===== src/rtl/ulpi_reg_ctrl_if.sv =====
// Register-client port of the ULPI register controller.
// master: client (req/we/addr/wdata out), slave: controller (ack/err/rdata out).
interface ulpi_reg_ctrl_if;
    logic       req;
    logic       we;
    logic [5:0] addr;
    logic [7:0] wdata;
    logic       ack;
    logic       err;
    logic [7:0] rdata;

    modport master (
        output req, we, addr, wdata,
        input  ack, err, rdata
    );

    modport slave (
        input  req, we, addr, wdata,
        output ack, err, rdata
    );
endinterface


===== src/rtl/ulpi_reg_ctrl.sv =====
// ULPI link-side register controller: PHY init writes, one register port, RX CMD tap.
// Ports: clk_i/rst_i, ULPI data/dir/nxt/stp, reg_bus (slave), init_done_o, rxcmd_o/valid.
module ulpi_reg_ctrl #(
    parameter logic [15:0] INIT_DELAY     = 16'd6000,
    parameter logic [7:0]  OTG_CTRL_INIT  = 8'h00,
    parameter logic [7:0]  FUNC_CTRL_INIT = 8'h48,
    parameter logic [7:0]  TIMEOUT        = 8'd255,
    parameter logic [3:0]  MAX_RETRY      = 4'd8
) (
    input  logic           clk_i,
    input  logic           rst_i,
    input  logic [7:0]     ulpi_data_i,
    output logic [7:0]     ulpi_data_o,
    input  logic           ulpi_dir_i,
    input  logic           ulpi_nxt_i,
    output logic           ulpi_stp_o,
    ulpi_reg_ctrl_if.slave reg_bus,
    output logic           init_done_o,
    output logic [7:0]     rxcmd_o,
    output logic           rxcmd_valid_o
);
    typedef enum logic [3:0] {
        WAIT_INIT, IDLE, CMD, WDATA, STP,
        RTURN, RDATA, RWAIT, ABORT
    } state_t;

    state_t      state, state_n;
    logic [15:0] dcnt;
    logic [7:0]  tcnt;
    logic [3:0]  retry;
    logic        we_q, is_int, to_err, dir_q;
    logic [5:0]  addr_q;
    logic [7:0]  wdata_q, rd_buf;
    logic [1:0]  init_idx;
    logic        ack_q, err_q;
    logic [7:0]  rdata_q;

    logic int_pend, accept, fin, fin_err;
    logic t_clr, t_inc, r_inc, to_set, cap;

    // init_idx: 0 = OTG write pending, 1 = FUNC write pending, 2 = done
    assign int_pend = (init_idx != 2'd2);

    always_comb begin
        state_n = state;
        accept  = 1'b0;
        fin     = 1'b0;
        fin_err = 1'b0;
        t_clr   = 1'b0;
        t_inc   = 1'b0;
        r_inc   = 1'b0;
        to_set  = 1'b0;
        cap     = 1'b0;
        unique case (state)
            WAIT_INIT: begin
                if (dcnt == INIT_DELAY - 16'd1)
                    state_n = IDLE;
            end
            IDLE: begin
                // two idle dir cycles: no turnaround pending
                if (!ulpi_dir_i && !dir_q &&
                    (int_pend || (reg_bus.req && init_done_o))) begin
                    accept  = 1'b1;
                    state_n = CMD;
                end
            end
            CMD, WDATA: begin
                if (ulpi_dir_i) begin
                    state_n = ABORT;
                end else if (ulpi_nxt_i) begin
                    t_clr = 1'b1;
                    if (state == WDATA)
                        state_n = STP;
                    else
                        state_n = we_q ? WDATA : RTURN;
                end else if (tcnt == TIMEOUT - 8'd1) begin
                    to_set  = 1'b1;
                    state_n = STP;
                end else begin
                    t_inc = 1'b1;
                end
            end
            STP: begin
                fin     = 1'b1;
                fin_err = to_err;
                state_n = IDLE;
            end
            RTURN: begin
                if (ulpi_dir_i && !ulpi_nxt_i)
                    state_n = RDATA;
                else
                    state_n = ABORT;
            end
            RDATA: begin
                cap     = 1'b1;
                state_n = RWAIT;
            end
            RWAIT: begin
                if (!ulpi_dir_i) begin
                    fin     = 1'b1;
                    state_n = IDLE;
                end
            end
            ABORT: begin
                if (!ulpi_dir_i && !dir_q) begin
                    r_inc = 1'b1;
                    if (retry == MAX_RETRY - 4'd1) begin
                        fin     = 1'b1;
                        fin_err = 1'b1;
                        state_n = IDLE;
                    end else begin
                        t_clr   = 1'b1;
                        state_n = CMD;
                    end
                end
            end
            default: state_n = WAIT_INIT;
        endcase
    end

    always_ff @(posedge clk_i or negedge rst_i) begin
        if (!rst_i) begin
            state         <= WAIT_INIT;
            dcnt          <= '0;
            tcnt          <= '0;
            retry         <= '0;
            we_q          <= 1'b0;
            is_int        <= 1'b0;
            to_err        <= 1'b0;
            dir_q         <= 1'b0;
            addr_q        <= '0;
            wdata_q       <= '0;
            rd_buf        <= '0;
            init_idx      <= '0;
            ack_q         <= 1'b0;
            err_q         <= 1'b0;
            rdata_q       <= '0;
            init_done_o   <= 1'b0;
            rxcmd_o       <= '0;
            rxcmd_valid_o <= 1'b0;
        end else begin
            state         <= state_n;
            dir_q         <= ulpi_dir_i;
            ack_q         <= 1'b0;
            err_q         <= 1'b0;
            rxcmd_valid_o <= 1'b0;
            if (state == WAIT_INIT)
                dcnt <= dcnt + 16'd1;
            if (accept) begin
                is_int <= int_pend;
                retry  <= '0;
                to_err <= 1'b0;
                if (int_pend) begin
                    we_q    <= 1'b1;
                    addr_q  <= (init_idx == 2'd0) ? 6'h0A : 6'h04;
                    wdata_q <= (init_idx == 2'd0) ? OTG_CTRL_INIT
                                                  : FUNC_CTRL_INIT;
                end else begin
                    we_q    <= reg_bus.we;
                    addr_q  <= reg_bus.addr;
                    wdata_q <= reg_bus.wdata;
                end
            end
            if (accept || t_clr)
                tcnt <= '0;
            else if (t_inc)
                tcnt <= tcnt + 8'd1;
            if (r_inc)
                retry <= retry + 4'd1;
            if (to_set)
                to_err <= 1'b1;
            if (cap)
                rd_buf <= ulpi_data_i;
            if (fin) begin
                // a failed init write still advances the sequence
                if (is_int) begin
                    init_idx <= init_idx + 2'd1;
                    if (init_idx == 2'd1)
                        init_done_o <= 1'b1;
                end else begin
                    ack_q <= 1'b1;
                    err_q <= fin_err;
                    if (!we_q && !fin_err)
                        rdata_q <= rd_buf;
                end
            end
            if (ulpi_dir_i && dir_q && !ulpi_nxt_i &&
                state != RTURN && state != RDATA) begin
                rxcmd_o       <= ulpi_data_i;
                rxcmd_valid_o <= 1'b1;
            end
        end
    end

    always_comb begin
        ulpi_data_o = 8'h00;
        if (!ulpi_dir_i) begin
            unique case (state)
                CMD:     ulpi_data_o = {we_q ? 2'b10 : 2'b11, addr_q};
                WDATA:   ulpi_data_o = wdata_q;
                default: ulpi_data_o = 8'h00;
            endcase
        end
    end

    assign ulpi_stp_o    = (state == STP);
    assign reg_bus.ack   = ack_q;
    assign reg_bus.err   = err_q;
    assign reg_bus.rdata = rdata_q;
endmodule

===== src/flat_wrapper.sv =====
// flat-port wrapper written by rule: the top's interface ports become plain ports
module ulpi_reg_ctrl_flat 
#(
    parameter logic [15:0] INIT_DELAY     = 16'd6000,
    parameter logic [7:0]  OTG_CTRL_INIT  = 8'h00,
    parameter logic [7:0]  FUNC_CTRL_INIT = 8'h48,
    parameter logic [7:0]  TIMEOUT        = 8'd255,
    parameter logic [3:0]  MAX_RETRY      = 4'd8
)
  (clk_i, rst_i, ulpi_data_i, ulpi_data_o, ulpi_dir_i, ulpi_nxt_i, ulpi_stp_o, init_done_o, rxcmd_o, rxcmd_valid_o, reg_bus_req, reg_bus_we, reg_bus_addr, reg_bus_wdata, reg_bus_ack, reg_bus_err, reg_bus_rdata);
  ulpi_reg_ctrl_if reg_bus_i ();
  input  logic clk_i;
  input  logic rst_i;
  input  logic [7:0] ulpi_data_i;
  output logic [7:0] ulpi_data_o;
  input  logic ulpi_dir_i;
  input  logic ulpi_nxt_i;
  output logic ulpi_stp_o;
  output logic init_done_o;
  output logic [7:0] rxcmd_o;
  output logic rxcmd_valid_o;
  input wire logic [$bits(reg_bus_i.req)-1:0] reg_bus_req;
  input wire logic [$bits(reg_bus_i.we)-1:0] reg_bus_we;
  input wire logic [$bits(reg_bus_i.addr)-1:0] reg_bus_addr;
  input wire logic [$bits(reg_bus_i.wdata)-1:0] reg_bus_wdata;
  output wire logic [$bits(reg_bus_i.ack)-1:0] reg_bus_ack;
  output wire logic [$bits(reg_bus_i.err)-1:0] reg_bus_err;
  output wire logic [$bits(reg_bus_i.rdata)-1:0] reg_bus_rdata;
  assign reg_bus_i.req = reg_bus_req;
  assign reg_bus_i.we = reg_bus_we;
  assign reg_bus_i.addr = reg_bus_addr;
  assign reg_bus_i.wdata = reg_bus_wdata;
  assign reg_bus_ack = reg_bus_i.ack;
  assign reg_bus_err = reg_bus_i.err;
  assign reg_bus_rdata = reg_bus_i.rdata;
  ulpi_reg_ctrl #(.INIT_DELAY(INIT_DELAY), .OTG_CTRL_INIT(OTG_CTRL_INIT), .FUNC_CTRL_INIT(FUNC_CTRL_INIT), .TIMEOUT(TIMEOUT), .MAX_RETRY(MAX_RETRY)) u_core (.clk_i(clk_i), .rst_i(rst_i), .ulpi_data_i(ulpi_data_i), .ulpi_data_o(ulpi_data_o), .ulpi_dir_i(ulpi_dir_i), .ulpi_nxt_i(ulpi_nxt_i), .ulpi_stp_o(ulpi_stp_o), .reg_bus(reg_bus_i), .init_done_o(init_done_o), .rxcmd_o(rxcmd_o), .rxcmd_valid_o(rxcmd_valid_o));
endmodule

===== config.mk =====
export PLATFORM = ihp-sg13g2
export DESIGN_NAME = ulpi_reg_ctrl_flat
export DESIGN_NICKNAME = d
export VERILOG_FILES = /design/src/rtl/ulpi_reg_ctrl_if.sv /design/src/rtl/ulpi_reg_ctrl.sv /design/src/flat_wrapper.sv
export SDC_FILE = /design/constraint.sdc
export NUM_CORES = 1
export LEC_CHECK = 0
export BUFFER_PORTS_ARGS = -buffer_cell sg13g2_buf_4
export CORE_ASPECT_RATIO = 0.5
export CORE_MARGIN = 20
export CORE_UTILIZATION = 57
export DETAILED_ROUTE_END_ITERATION = 6
export PLACE_DENSITY_LB_ADDON = 0.2
export SYNTH_ARGS = -nofsm -noshare
export SYNTH_HDL_FRONTEND = slang
export SYNTH_SLANG_ARGS = --single-unit

===== constraint.sdc =====
create_clock -name clk_i -period 1.8 [get_ports clk_i]
set_clock_uncertainty 0.15 [all_clocks]
set_input_delay 0.18 -clock clk_i [delete_from_list [all_inputs] [get_ports clk_i]]
set_output_delay 0.18 -clock clk_i [all_outputs]
set_load 0.005 [all_outputs]

# ---- Word-level counts from Yosys, hierarchy flattened
# Index checks and enable logic that the tools add are counted.
dict set report classes {
  add_sub_neg 4
  eq_ne 20
  muxes 54
  bitwise_logic 1
  n_reduce_logical 26
}
# op count
set op_table {}
lappend op_table {{$mux 4} 12}
lappend op_table {{$mux 8} 4}
lappend op_table {{$pmux 4 s8} 1}
lappend op_table {{$mux 1} 29}
lappend op_table {{$eq 4x3->1 const B} 5}
lappend op_table {{$add 16x1->16 const B} 1}
lappend op_table {{$eq 16x13->1 const B} 1}
lappend op_table {{$pmux 8 s2} 1}
lappend op_table {{$ne 4x3->1 const B} 3}
lappend op_table {{$logic_and 1x1->1} 9}
lappend op_table {{$add 8x1->8 const B} 1}
lappend op_table {{$eq 4x2->1 const B} 2}
lappend op_table {{$eq 8x8->1 const B} 1}
lappend op_table {{$mux 7} 1}
lappend op_table {{$mux 6} 1}
lappend op_table {{$ne 2x1->1 const B} 3}
lappend op_table {{$reduce_and 3->1} 2}
lappend op_table {{$reduce_bool 2->1} 3}
lappend op_table {{$logic_not 1->1} 5}
lappend op_table {{$reduce_and 5->1} 1}
lappend op_table {{$add 4x1->4 const B} 1}
lappend op_table {{$eq 4x1->1 const B} 1}
lappend op_table {{$eq 4x4->1 const B} 1}
lappend op_table {{$logic_not 4->1} 1}
lappend op_table {{other kinds (12)} 15}
dict set report word_totals {
  regBits 80
  inputBits 28
  out_inout_bits 29
  wordCells 123
}

# ---- Depth between registers and ports, before layout
# Gate-level depths: netlist (run 1).
dict set report depth {
  depth_word 7
  ltp_mapped 8
  mapped_depth_nobuf 5
}

# ---- Least setup slack after synthesis (run 1)
# Ideal clock, no wire load.
dict set report synth_path {
  path_type {reg-to-reg}
  from {register u_core.state[1]}
  to {register u_core.rdata_q[0] (netlist: u_core.reg_bus.rdata[0])}
  setup_time_ns 0.122
  t_arrival_ns 1.092
  required_ns 1.528
  setup_slack_ns 0.436
  path_stages_with_launch 6
  n_path_buf 1
  period_less_slack_ns 1.364
  path_cell_list {dfrbpq_1 -> buf_8 -> nor2b_1 -> a22oi_1 -> nor4_2 -> mux2_1}
}
dict set report synth_via {
  elab_chain_len 5
  elab_cells_between_ends 8
  classes_between {eq/ne: 3; mux: 2; reduce/logical: 3}
}
# item line
set synth_lines {}
lappend synth_lines {{start: declaration} ulpi_reg_ctrl.sv:27} ;# state_t state, state_n;
lappend synth_lines {{start signal: assignment} ulpi_reg_ctrl.sv:142} ;# state <= state_n;
lappend synth_lines {{$eq 4x4->1 / $eq 4x3->1 (equally long branches)} ulpi_reg_ctrl.sv:54} ;# unique case (state)
lappend synth_lines {{$pmux 1 s2} ulpi_reg_ctrl.sv:54}
lappend synth_lines {{$logic_not 1->1} ulpi_reg_ctrl.sv:183} ;# if (!we_q && !fin_err)
lappend synth_lines {{$logic_and 1x1->1} ulpi_reg_ctrl.sv:183}
lappend synth_lines {{$reduce_and 3->1 (no line) (*)} -}
lappend synth_lines {{end signal: assignment} ulpi_reg_ctrl.sv:184} ;# rdata_q <= rd_buf;
lappend synth_lines {{end: declaration} ulpi_reg_ctrl.sv:36} ;# logic [7:0] rdata_q;
# Mark *: on every way between the ends. The rest lies on a longest branch, timed or not.
# A chain may end at the register's enable or synchronous reset.

# ---- Worst setup path after layout (run 1)
dict set report layout_path {
  from {input port ulpi_dir_i}
  to {output port ulpi_data_o[7]}
}
dict set report layout_via {
  elab_chain_len 1
}
# item line
set layout_lines {}
lappend layout_lines {{start: declaration} flat_wrapper.sv:16} ;# input logic ulpi_dir_i;
lappend layout_lines {{$mux 8} ulpi_reg_ctrl.sv:197} ;# if (!ulpi_dir_i) begin
lappend layout_lines {{end: declaration} flat_wrapper.sv:15} ;# output logic [7:0] ulpi_data_o;
# Every way passes these cells.

==> flow_metrics.py, run 1 <==
metrics = {
    "run_status": {
        "outcome": "complete, but fails checks",
        "failed_checks": "fanout limit",
    },
    "cells_and_area": {
        "area_growth_pct": 31.04,
        "post_route_utilization": 0.8041,
        "fillers": 386,
        "stdcell_area_sq_um": 8871,
        "fin_nets": 507,
        "n_antenna_cell": 0,
        "seqCellArea_sq_um": 3919,
        "multi_input_comb_area_sq_um": 2676,
        "layout-drive-gt1-share": 0.1677,
    },
    "place": {
        "port_buffers": 56,
        "dpl_cell_area_sq_um": 7704,
        "place.gp.congestion": 0.5283,
        "placement.setup.worst_slack_ps": 246.3,
        "dp_hpwl_microns": 9070,
    },
    "pwr": {
        "power.leakage_uw": 0.2209,
        "power_per_cell_area_nw_per_um2": 699.2,
        "total_power_uw": 6202,
        "power.ir.vdd_worst_mv": 9.023,
    },
    "setup_path": {
        "critical-path-top-delay-family": "buffers and inverters",
        "worst-path-buf-inv": 5,
        "setup.worst_path.start_class": "primary input",
        "critPathMaxFanout": 7,
        "arrival_time_of_the_worst_setup_path_ps": 1320,
        "cp_cell_sequence": "dlygate4sd3_1 > buf_4 > buf_1 > nor2b_2 > nand2_2 > buf_1 > a21oi_1 > buf_4",
        "crit_path_start": "ulpi_dir_i",
        "critical_path.slowest_cell": "sg13g2_dlygate4sd3_1",
        "path_type_of_the_worst_setup_path": "in -> out",
        "timing.critical_path.to_type": "output port",
        "reg2reg_launch_point": "u_core.init_idx[1]",
        "crit_path_required_time_ps": 1470,
        "worst_path_largest_cell_delay_ps": 360,
    },
    "synth": {
        "synth.most_common_cell": "sg13g2_dfrbpq_1",
        "synthesis.yosys.warnings": 1,
        "combinational_family_with_the_most_area_after_synthesis": "simple AND/OR/NAND/NOR gates",
        "synth_unique_cells": 28,
        "synth_simple_gate_area_share": 0.1924,
        "synthDominantCellAreaShare": 0.5790,
        "synth_sequential_area_ratio": 0.5790,
        "muxShareOfSynthArea": 0.07237,
        "synth.cells.most_frequent": "80 x sg13g2_dfrbpq_1, 45 x sg13g2_nand2_1, 27 x sg13g2_mux2_1",
        "synth_largest_area_cell": "sg13g2_dfrbpq_1",
        "synth.net_count": 385,
        "synth-main-ff-cell": "sg13g2_dfrbpq_1",
        "register_bit_count_reported_by_yosys": 80,
        "synthXorXnorAreaFrac": 0.05361,
        "synthCells": 357,
        "cell_area_after_technology_mapping_sq_um": 6770,
        "synth.avg_cell_area_sq_um": 18.96,
        "cell_types_with_the_largest_area_share_after_synthesis": "sg13g2_dfrbpq_1 58%, sg13g2_mux2_1 7.2%, sg13g2_nand2_1 4.8%, sg13g2_xnor2_1 3.6%, sg13g2_o21ai_1 3.4%",
        "synth_compound_area_frac": 0.07582,
    },
    "detailed_routing": {
        "final_antenna_net_count": 0,
        "vias_per_cell": 6.289,
        "drc": 0,
        "detail_route.wirelength_microns": 12400,
        "vias": 3000,
        "drt-wirelength-per-cell_microns": 25.99,
        "dr.first_iter.drc_count": 151,
        "detail_route.first_pass.iterations": 4,
    },
    "timing": {
        "slew_headroom": 0.8692,
        "finalCritPeriodShare": 0.9189,
        "slew_viol_final": 0,
        "min_period_ps": 1654,
        "tightestPinTransition_ps": 327.9,
        "timing.final.ws_setup_ps": 146.0,
        "fmax_mhz": 604.6,
        "setup-tns-final_ps": 0,
        "final_report_hold_violation_count": 0,
        "rsz0062_at_grt": "no",
        "setup_violations": 0,
        "fanout_violations": 1,
    },
    "clocking": {
        "cts_tree": "built",
        "cts_buffers": 17,
        "postCtsSetupRepairBufs": 0,
        "cts-root-buf": "sg13g2_buf_8",
        "path_clk_slew_ps": 30,
        "clk-insertion-delay-late_ps": 290,
        "htree_levels": 4,
        "cts-root-to-sink-buffers": 2,
        "cts_sinks": 80,
    },
    "grt": {
        "pin_count_of_the_biggest_net_entering_global_routing": 17,
        "first_global_vias": 3129,
        "grt.overflow.total": 0,
        "gr-usage-all-layers": 0.07596,
        "grt_antenna_before_repair": 0,
        "wire_length_of_the_first_global_routing_pass_microns": 19970,
    },
    "floorplanning": {
        "fp.dieH_microns": 117.1,
        "core_region_area_sq_um": 11030,
        "row_count": 19,
        "start_util": 0.6137,
        "fp.dieArea_sq_um": 22720,
        "floorplan.tapcells": 0,
        "die_x_microns": 194.1,
        "io-pin-count": 57,
    },
    "run": {
        "timing.max_cap.violations": 0,
    },
    "worst_hold_path": {
        "hold_class": "in -> reg",
        "worstHoldStart": "ulpi_nxt_i",
    },
}
per-layer routing:
metal   global-route usage  vias to the layer above  part of all wire  wire (microns)
Metal5                   0                        -           0.00097              12
Metal1                   -                     1523                 -               -
Metal4                   0                        2             0.047             579
Metal3              0.1246                      100              0.44            5500
Metal2              0.1852                     1375              0.51            6306
layout make-up:
class,count,area share
multi-input combinational,255,0.3017
sequential,80,0.4418
inverter,9,0.005523
clock buffer,17,0.08448
timing repair buffer,116,0.1665
cells in the final DEF (no fill, tap or decap), drive strengths merged, types with 4 or more instances in the layout:
cell type	synthesis	routed
nor2	27	27
xor2	8	8
dlygate4sd3	0	25
nand3	9	9
nand2	45	45
xnor2	17	17
nor4	6	6
buf	13	108
dfrbpq	80	80
a21o	6	6
o21ai	25	25
a22oi	6	6
nand4	8	8
nor2b	22	22
nand2b	9	9
inv	9	9
nor3	11	11
mux2	27	27
or2	4	4
and2	4	4
a21oi	16	16
flip-flops by register name, indices dropped and copies added, names as in the netlist, 2 cells and up:
register              count
u_core.wdata_q            8
u_core.addr_q             6
u_core.state              4
u_core.retry              4
u_core.rxcmd_o            8
u_core.init_idx           2
u_core.rd_buf             8
u_core.reg_bus.rdata      8
u_core.tcnt               8
u_core.dcnt              16
final timing paths:
check / to / slack [ps] / cells after the start
setup / recovery: ulpi_data_o[7] / 150 / 8
hold / removal: u_core.state[2] / 60 / 4
setup reg to reg: u_core.wdata_q[5] / 200 / 7
hold reg to reg: u_core.dcnt[10] / 130 / 1
max in group asynchronous: u_core.dcnt[7] / 630 / 4
min in group asynchronous: u_core.tcnt[7] / 320 / 2
power by group:
group,total (uW),switching [uW],internal [uW]
Clock,1870,540,1330
Sequential,3240,237,3010
Combinational,1090,508,582
what timing repair did:
| action | CTS | global route |
|---|---|---|
| gates resized for setup | 0 | 3 |
| endpoints found under the setup margin | 0 | 7 |
| hold buffers | 25 | 0 |
| hold endpoints to repair | 36 | 0 |
through the flow:
step                hold WS [ps]  std cells
floorplan                  62.23        357
global placement           120.6        435
detailed placement         118.6        435
CTS                        54.51        477
global route               63.03        477
finish                     64.21        477
cells by family (layout without fill, tap and decap cells):
logic type                Yosys count  in the layout
xor gates and xnor gates           25             25
and+or+nand+nor                   150            150
AOI/OAI and AO/OA                  53             53
buffers and inverters              22            142
muxes                              27             27
DFF                                80             80
worst register-to-register path: cells and delay by family, from the launching register on:
family	cells	stage delay, ps
flip-flops	1	260
AO/OA/AOI/OAI	2	190
AND/OR/NAND/NOR	3	480
buffers and inverters	2	380
(Power assumes the default switching activity.)
==> inputs of run 2 (changes only) <==
- clock period: 1.8 -> 1.9 ns (I/O delays scaled with it)
==> flow_metrics.py, run 2 (synthesized netlist as in run 1, its figures left out) <==
metrics = {
    "cells_and_area": {
        "layout-drive-gt1-share": 0.1705,
        "largest_register_ffs": 16,
        "regMostFlops": "u_core.dcnt",
        "area_growth_pct": 30.69,
        "stdcell_area_sq_um": 8847,
        "n_antenna_cell": 0,
        "post_route_utilization": 0.8020,
        "fin_nets": 505,
        "layout_common_cells": "80 x sg13g2_dfrbpq_1, 56 x sg13g2_buf_4, 44 x sg13g2_nand2_1",
        "most_common_cell_after_layout_fill_and_taps_aside": "sg13g2_dfrbpq_1",
    },
    "detailed_routing": {
        "routedLengthmetal2_microns": 6504,
        "vias_per_cell": 6.291,
        "length_of_routed_metal4_wiring_microns": 373,
        "vias": 2988,
        "detail_route.first_pass.iterations": 4,
        "dr.first_iter.drc_count": 250,
        "detail_route.wirelength_microns": 12480,
        "drt-wirelength-per-cell_microns": 26.27,
        "top_signal_layer_used": "Metal4",
        "final_antenna_net_count": 0,
        "wire_length_on_metal3_microns": 5601,
        "drc": 0,
    },
    "clocking": {
        "clk-insertion-delay-late_ps": 290,
        "cts_buffers": 17,
        "cts_sinks": 80,
        "cts_tree": "built",
        "path_clk_slew_ps": 30,
        "htree_levels": 4,
        "cts-root-to-sink-buffers": 2,
        "postCtsSetupRepairBufs": 0,
        "cts-root-buf": "sg13g2_buf_8",
    },
    "setup_path": {
        "setup.worst_path.start_class": "primary input",
        "critPathMaxFanout": 7,
        "critical_path.slowest_cell": "sg13g2_dlygate4sd3_1",
        "worst_path_largest_cell_delay_ps": 380,
        "path_type_of_the_worst_setup_path": "in -> out",
        "cp_cell_sequence": "dlygate4sd3_1 > buf_4 > buf_1 > nor2b_1 > nand2_2 > buf_1 > nor2_1 > buf_4",
        "arrival_time_of_the_worst_setup_path_ps": 1460,
        "crit_path_required_time_ps": 1560,
        "critical-path-top-delay-family": "buffers and inverters",
        "worst-path-buf-inv": 5,
        "timing.critical_path.to_type": "output port",
    },
    "pwr": {
        "power.ir.vdd_worst_mv": 7.955,
        "power.leakage_uw": 0.2232,
        "power_per_cell_area_nw_per_um2": 664.8,
    },
    "timing": {
        "setup_violations": 0,
        "rsz0062_at_grt": "no",
        "fmax_mhz": 554.5,
        "fanout_violations": 1,
        "finalCritPeriodShare": 0.9492,
        "slew_headroom": 0.8755,
        "min_period_ps": 1803,
        "setup-tns-final_ps": 0,
        "final_report_hold_violation_count": 0,
        "slew_viol_final": 0,
        "timing.hold.ws_ps": 37.88,
        "tightestPinTransition_ps": 312.1,
    },
    "run_status": {
        "failed_checks": "fanout limit",
        "outcome": "complete, but fails checks",
    },
    "worst_hold_path": {
        "hold_class": "in -> reg",
    },
    "run": {
        "timing.max_cap.violations": 0,
    },
    "place": {
        "place.gp.congestion": 0.5313,
        "dpl_cell_area_sq_um": 7702,
        "port_buffers": 56,
        "dp_hpwl_microns": 9031,
    },
    "grt": {
        "gr-usage-all-layers": 0.07700,
        "pin_count_of_the_biggest_net_entering_global_routing": 17,
        "wire_length_of_the_first_global_routing_pass_microns": 20030,
        "grt_antenna_before_repair": 0,
        "grt.overflow.total": 0,
        "first_global_vias": 3121,
    },
    "floorplanning": {
        "row_count": 19,
        "floorplan.tapcells": 0,
        "io-pin-count": 57,
        "fp.dieArea_sq_um": 22720,
        "die_x_microns": 194.1,
        "fp.dieH_microns": 117.1,
        "start_util": 0.6137,
        "core_region_area_sq_um": 11030,
    },
}
[run 2: layout make-up]
class | count | area [sq um]
Fill cell | 384 | 2185
Timing Repair Buffer | 114 | 1457
Inverter | 9 | 48.99
Multi-Input combinational cell | 255 | 2673
Clock buffer | 17 | 749.3
Sequential cell | 80 | 3919
[run 2: power by group]
part | internal [uW] | switching [uW]
registers | 2850 | 222
clock network | 1260 | 520
logic | 547 | 486
[run 2: worst register-to-register path: stages (launching register included)]
cell,delay (ps)
sg13g2_dfrbpq_1,260
sg13g2_nor2b_1,250
sg13g2_a21oi_1,140
sg13g2_nand2_1,150
sg13g2_buf_1,170
sg13g2_buf_1,190
sg13g2_nand2_1,90
sg13g2_o21ai_1,60
[run 2: worst paths after layout]
check	startpoint	slack, ps	end	depth (start not counted)
min in group asynchronous	rst_i	330	u_core.wdata_q[5]	2
setup / recovery	ulpi_dir_i	100	ulpi_data_o[1]	8
max in group asynchronous	rst_i	690	u_core.rd_buf[7]	5
setup reg to reg	u_core.init_idx[1]	310	u_core.wdata_q[5]	7
hold reg to reg	u_core.dcnt[10]	130	u_core.dcnt[10]	1
hold / removal	reg_bus_addr[3]	40	u_core.addr_q[3]	4
[run 2: layer usage]
layer	track usage	up-vias
Metal5	0	-
Metal4	0	0
Metal3	0.1263	76
Metal2	0.1878	1389
Metal1	-	1523
[run 2: what timing repair did]
item                                    in CTS  in global routing
hold buffers                                24                  0
endpoints found under the hold margin       34                  0
endpoints found under the setup margin       0                  5
resized for setup                            0                  1
[run 2: metrics by stage]
step,setup slack [ps],cells,power [uW]
2_1_floorplan,535.6,357,3670
3_5_place_dp,337.3,434,4059
3_3_place_gp,372.9,434,4014
6_report,96.52,475,5881
5_1_grt,29.75,475,6106
4_1_cts,129.0,475,5891
==> inputs of run 3 (changes only) <==
- ABC_AREA: unset -> 1
==> flow_metrics.py, run 3 <==
metrics = {
    "run_status": {
        "outcome": "complete, but fails checks",
        "failed_checks": "fanout limit",
    },
    "timing": {
        "timing.hold.ws_ps": 48.19,
        "final_report_hold_violation_count": 0,
        "fanout_violations": 1,
        "rsz0062_at_grt": "no",
        "fmax_mhz": 564.3,
        "slew_headroom": 0.8497,
        "finalCritPeriodShare": 0.9326,
        "setup_violations": 0,
        "min_period_ps": 1772,
        "tightestPinTransition_ps": 376.8,
        "setup-tns-final_ps": 0,
        "slew_viol_final": 0,
    },
    "detailed_routing": {
        "vias_per_cell": 5.848,
        "dr.first_iter.drc_count": 178,
        "detail_route.first_pass.iterations": 4,
        "final_antenna_net_count": 0,
        "drc": 0,
        "detail_route.wirelength_microns": 12610,
        "drt-wirelength-per-cell_microns": 23.88,
        "vias": 3088,
    },
    "synth": {
        "synthDominantCellAreaShare": 0.5887,
        "synth.net_count": 438,
        "synth.cells.most_frequent": "80 x sg13g2_dfrbpq_1, 69 x sg13g2_inv_1, 66 x sg13g2_nand2_1",
        "synth.most_common_cell": "sg13g2_dfrbpq_1",
        "register_bit_count_reported_by_yosys": 80,
        "synth-main-ff-cell": "sg13g2_dfrbpq_1",
        "synth_sequential_area_ratio": 0.5887,
        "synth_largest_area_cell": "sg13g2_dfrbpq_1",
        "synthesis.yosys.warnings": 1,
        "cell_area_after_technology_mapping_sq_um": 6657,
        "cell_types_with_the_largest_area_share_after_synthesis": "sg13g2_dfrbpq_1 59%, sg13g2_nand2_1 7.2%, sg13g2_o21ai_1 6.7%, sg13g2_inv_1 5.6%, sg13g2_nor2_1 4.1%",
        "synth.avg_cell_area_sq_um": 16.24,
        "synth_unique_cells": 25,
        "synthCells": 410,
    },
    "clocking": {
        "cts_tree": "built",
        "clk-insertion-delay-late_ps": 290,
        "cts_sinks": 80,
        "path_clk_slew_ps": 30,
        "cts-root-buf": "sg13g2_buf_8",
        "post_cts_resize_count": 0,
        "cts_buffers": 17,
        "cts-root-to-sink-buffers": 2,
        "htree_levels": 4,
    },
    "grt": {
        "wire_length_of_the_first_global_routing_pass_microns": 20250,
        "first_global_vias": 3194,
        "gr-usage-all-layers": 0.07699,
        "pin_count_of_the_biggest_net_entering_global_routing": 17,
        "grt.overflow.total": 0,
        "grt_antenna_before_repair": 0,
    },
    "pwr": {
        "power_per_cell_area_nw_per_um2": 664.4,
        "combPwrFrac": 0.158,
        "p_sw_frac": 0.2132,
        "pwr-share-clk": 0.307,
        "power.ir.vdd_worst_mv": 19.24,
        "power.leakage_uw": 0.2180,
        "sequential_power_share": 0.536,
        "cell_internal_pwr_uw": 4569,
        "net-switching-power_uw": 1238,
    },
    "place": {
        "dpl_cell_area_sq_um": 7553,
        "place.gp.congestion": 0.5349,
        "dp_hpwl_microns": 9453,
        "port_buffers": 56,
    },
    "floorplanning": {
        "io-pin-count": 57,
        "fp.dieH_microns": 116.4,
        "core_region_area_sq_um": 10960,
        "floorplan.tapcells": 0,
        "fp.dieArea_sq_um": 22450,
        "row_count": 19,
        "start_util": 0.6072,
        "die_x_microns": 192.8,
    },
    "setup_path": {
        "crit_path_required_time_ps": 1900,
        "reg2reg_to": "u_core.reg_bus.rdata[6]",
        "reg2reg_setup_slack_ps": 190,
        "critPathMaxFanout": 8,
        "reg2reg_launch_point": "u_core.state[0]",
        "timing.critical_path.to_type": "flop",
        "setup.worst_path.start_class": "primary input",
        "arrival_time_of_the_worst_setup_path_ps": 1780,
        "timing.reg2reg.worst_path_depth": 10,
        "path_type_of_the_worst_setup_path": "in -> reg",
    },
    "cells_and_area": {
        "most_common_cell_after_layout_fill_and_taps_aside": "sg13g2_dfrbpq_1",
        "n_antenna_cell": 0,
        "largest_register_ffs": 16,
        "seqCellArea_sq_um": 3919,
        "area_growth_pct": 31.29,
        "stdcell_area_sq_um": 8740,
        "multi_input_comb_area_sq_um": 2257,
        "layout_common_cells": "80 x sg13g2_dfrbpq_1, 69 x sg13g2_inv_1, 66 x sg13g2_nand2_1",
        "fin_nets": 558,
        "layout-drive-gt1-share": 0.1591,
        "regMostFlops": "u_core.dcnt",
        "fillers": 407,
    },
    "worst_hold_path": {
        "hold_class": "in -> reg",
        "whs_endpoint": "u_core.to_err",
        "worstHoldStart": "ulpi_nxt_i",
        "holdPathStages": 4,
    },
    "run": {
        "timing.max_cap.violations": 0,
    },
}
## run 3: cell count changes after synthesis, sizes merged, moves of 7 or more
cell    before  now
nor2b       22    5
nand2b       9    1
mux2        27    1
xnor2       17   10
nand2       45   68
nor2        27   42
o21ai       25   49
xor2         8    1
inv          9   69
## run 3: power groups by stage
stage / registers, uW / clock network [uW] / logic (uW)
final: 3110 / 1780 / 916
after global routing: 3140 / 1860 / 1020
after CTS: 3110 / 1790 / 913
after detailed placement: 3130 / 0 / 866
after global placement: 3110 / 0 / 819
after floorplan: 3070 / 0 / 566
## run 3: worst max path at each step
stage | slack, ps | depth (start not counted) | from | to
5_1_grt | 30 | 5 | u_core.state[0] | ulpi_data_o[6]
3_5_place_dp | 140 | 9 | u_core.state[0] | u_core.reg_bus.rdata[6]
2_1_floorplan | 520 | 10 | u_core.state[1] | u_core.dcnt[15]
4_1_cts | 90 | 10 | ulpi_dir_i | u_core.reg_bus.rdata[6]
6_report | 130 | 11 | ulpi_dir_i | u_core.tcnt[7]
3_3_place_gp | 240 | 9 | u_core.state[0] | u_core.reg_bus.rdata[0]
## run 3: logic make-up (layout without fill, tap and decap cells)
kind of cell	after synthesis	after routing	synth area share
buf+inv	78	196	0.07223
simple gates	159	159	0.1982
xor+xnor	11	11	0.02399
flops	80	80	0.5887
mux	1	1	0.002726
compound gates	81	81	0.1141
## run 3: routing by layer
layer | wire length, microns | part of all wire | GRT usage
Metal5 | 0 | 0 | 0
Metal4 | 332 | 0.026 | 0
Metal3 | 5405 | 0.43 | 0.1201
Metal2 | 6873 | 0.55 | 0.1959
## run 3: through the flow
step	setup WS (ps)	utilization	total power, uW	cells
5_1_grt	31.88	0.7973	6026	528
3_3_place_gp	244.5	0.6890	3929	483
2_1_floorplan	522.5	-	3634	410
4_1_cts	91.30	0.7946	5816	525
3_5_place_dp	139.3	0.6890	3993	483
6_report	128.0	0.7973	5807	528
## run 3: what timing repair did
action / CTS / global route
hold buffers: 25 / 0
setup buffers: 0 / 3
endpoints found under the hold margin: 37 / 0
setup endpoints to repair: 0 / 4
## run 3: worst max-delay path, cell delays in order
cell and delay, ps:
sg13g2_dlygate4sd3_1 380, sg13g2_buf_4 90, sg13g2_buf_1 170, sg13g2_inv_1 120
sg13g2_nand2_1 120, sg13g2_nor2_1 100, sg13g2_nand2_1 130, sg13g2_nor3_2 170
sg13g2_nor2b_1 170, sg13g2_nor2_1 60, sg13g2_nor3_1 80
## run 3: layout make-up
| cell class | instances | share of cell area |
|---|---|---|
| Inverter | 69 | 0.04297 |
| Timing Repair Buffer | 110 | 0.1646 |
| Clock buffer | 17 | 0.08574 |
| Sequential cell | 80 | 0.4484 |
| Multi-Input combinational cell | 252 | 0.2583 |
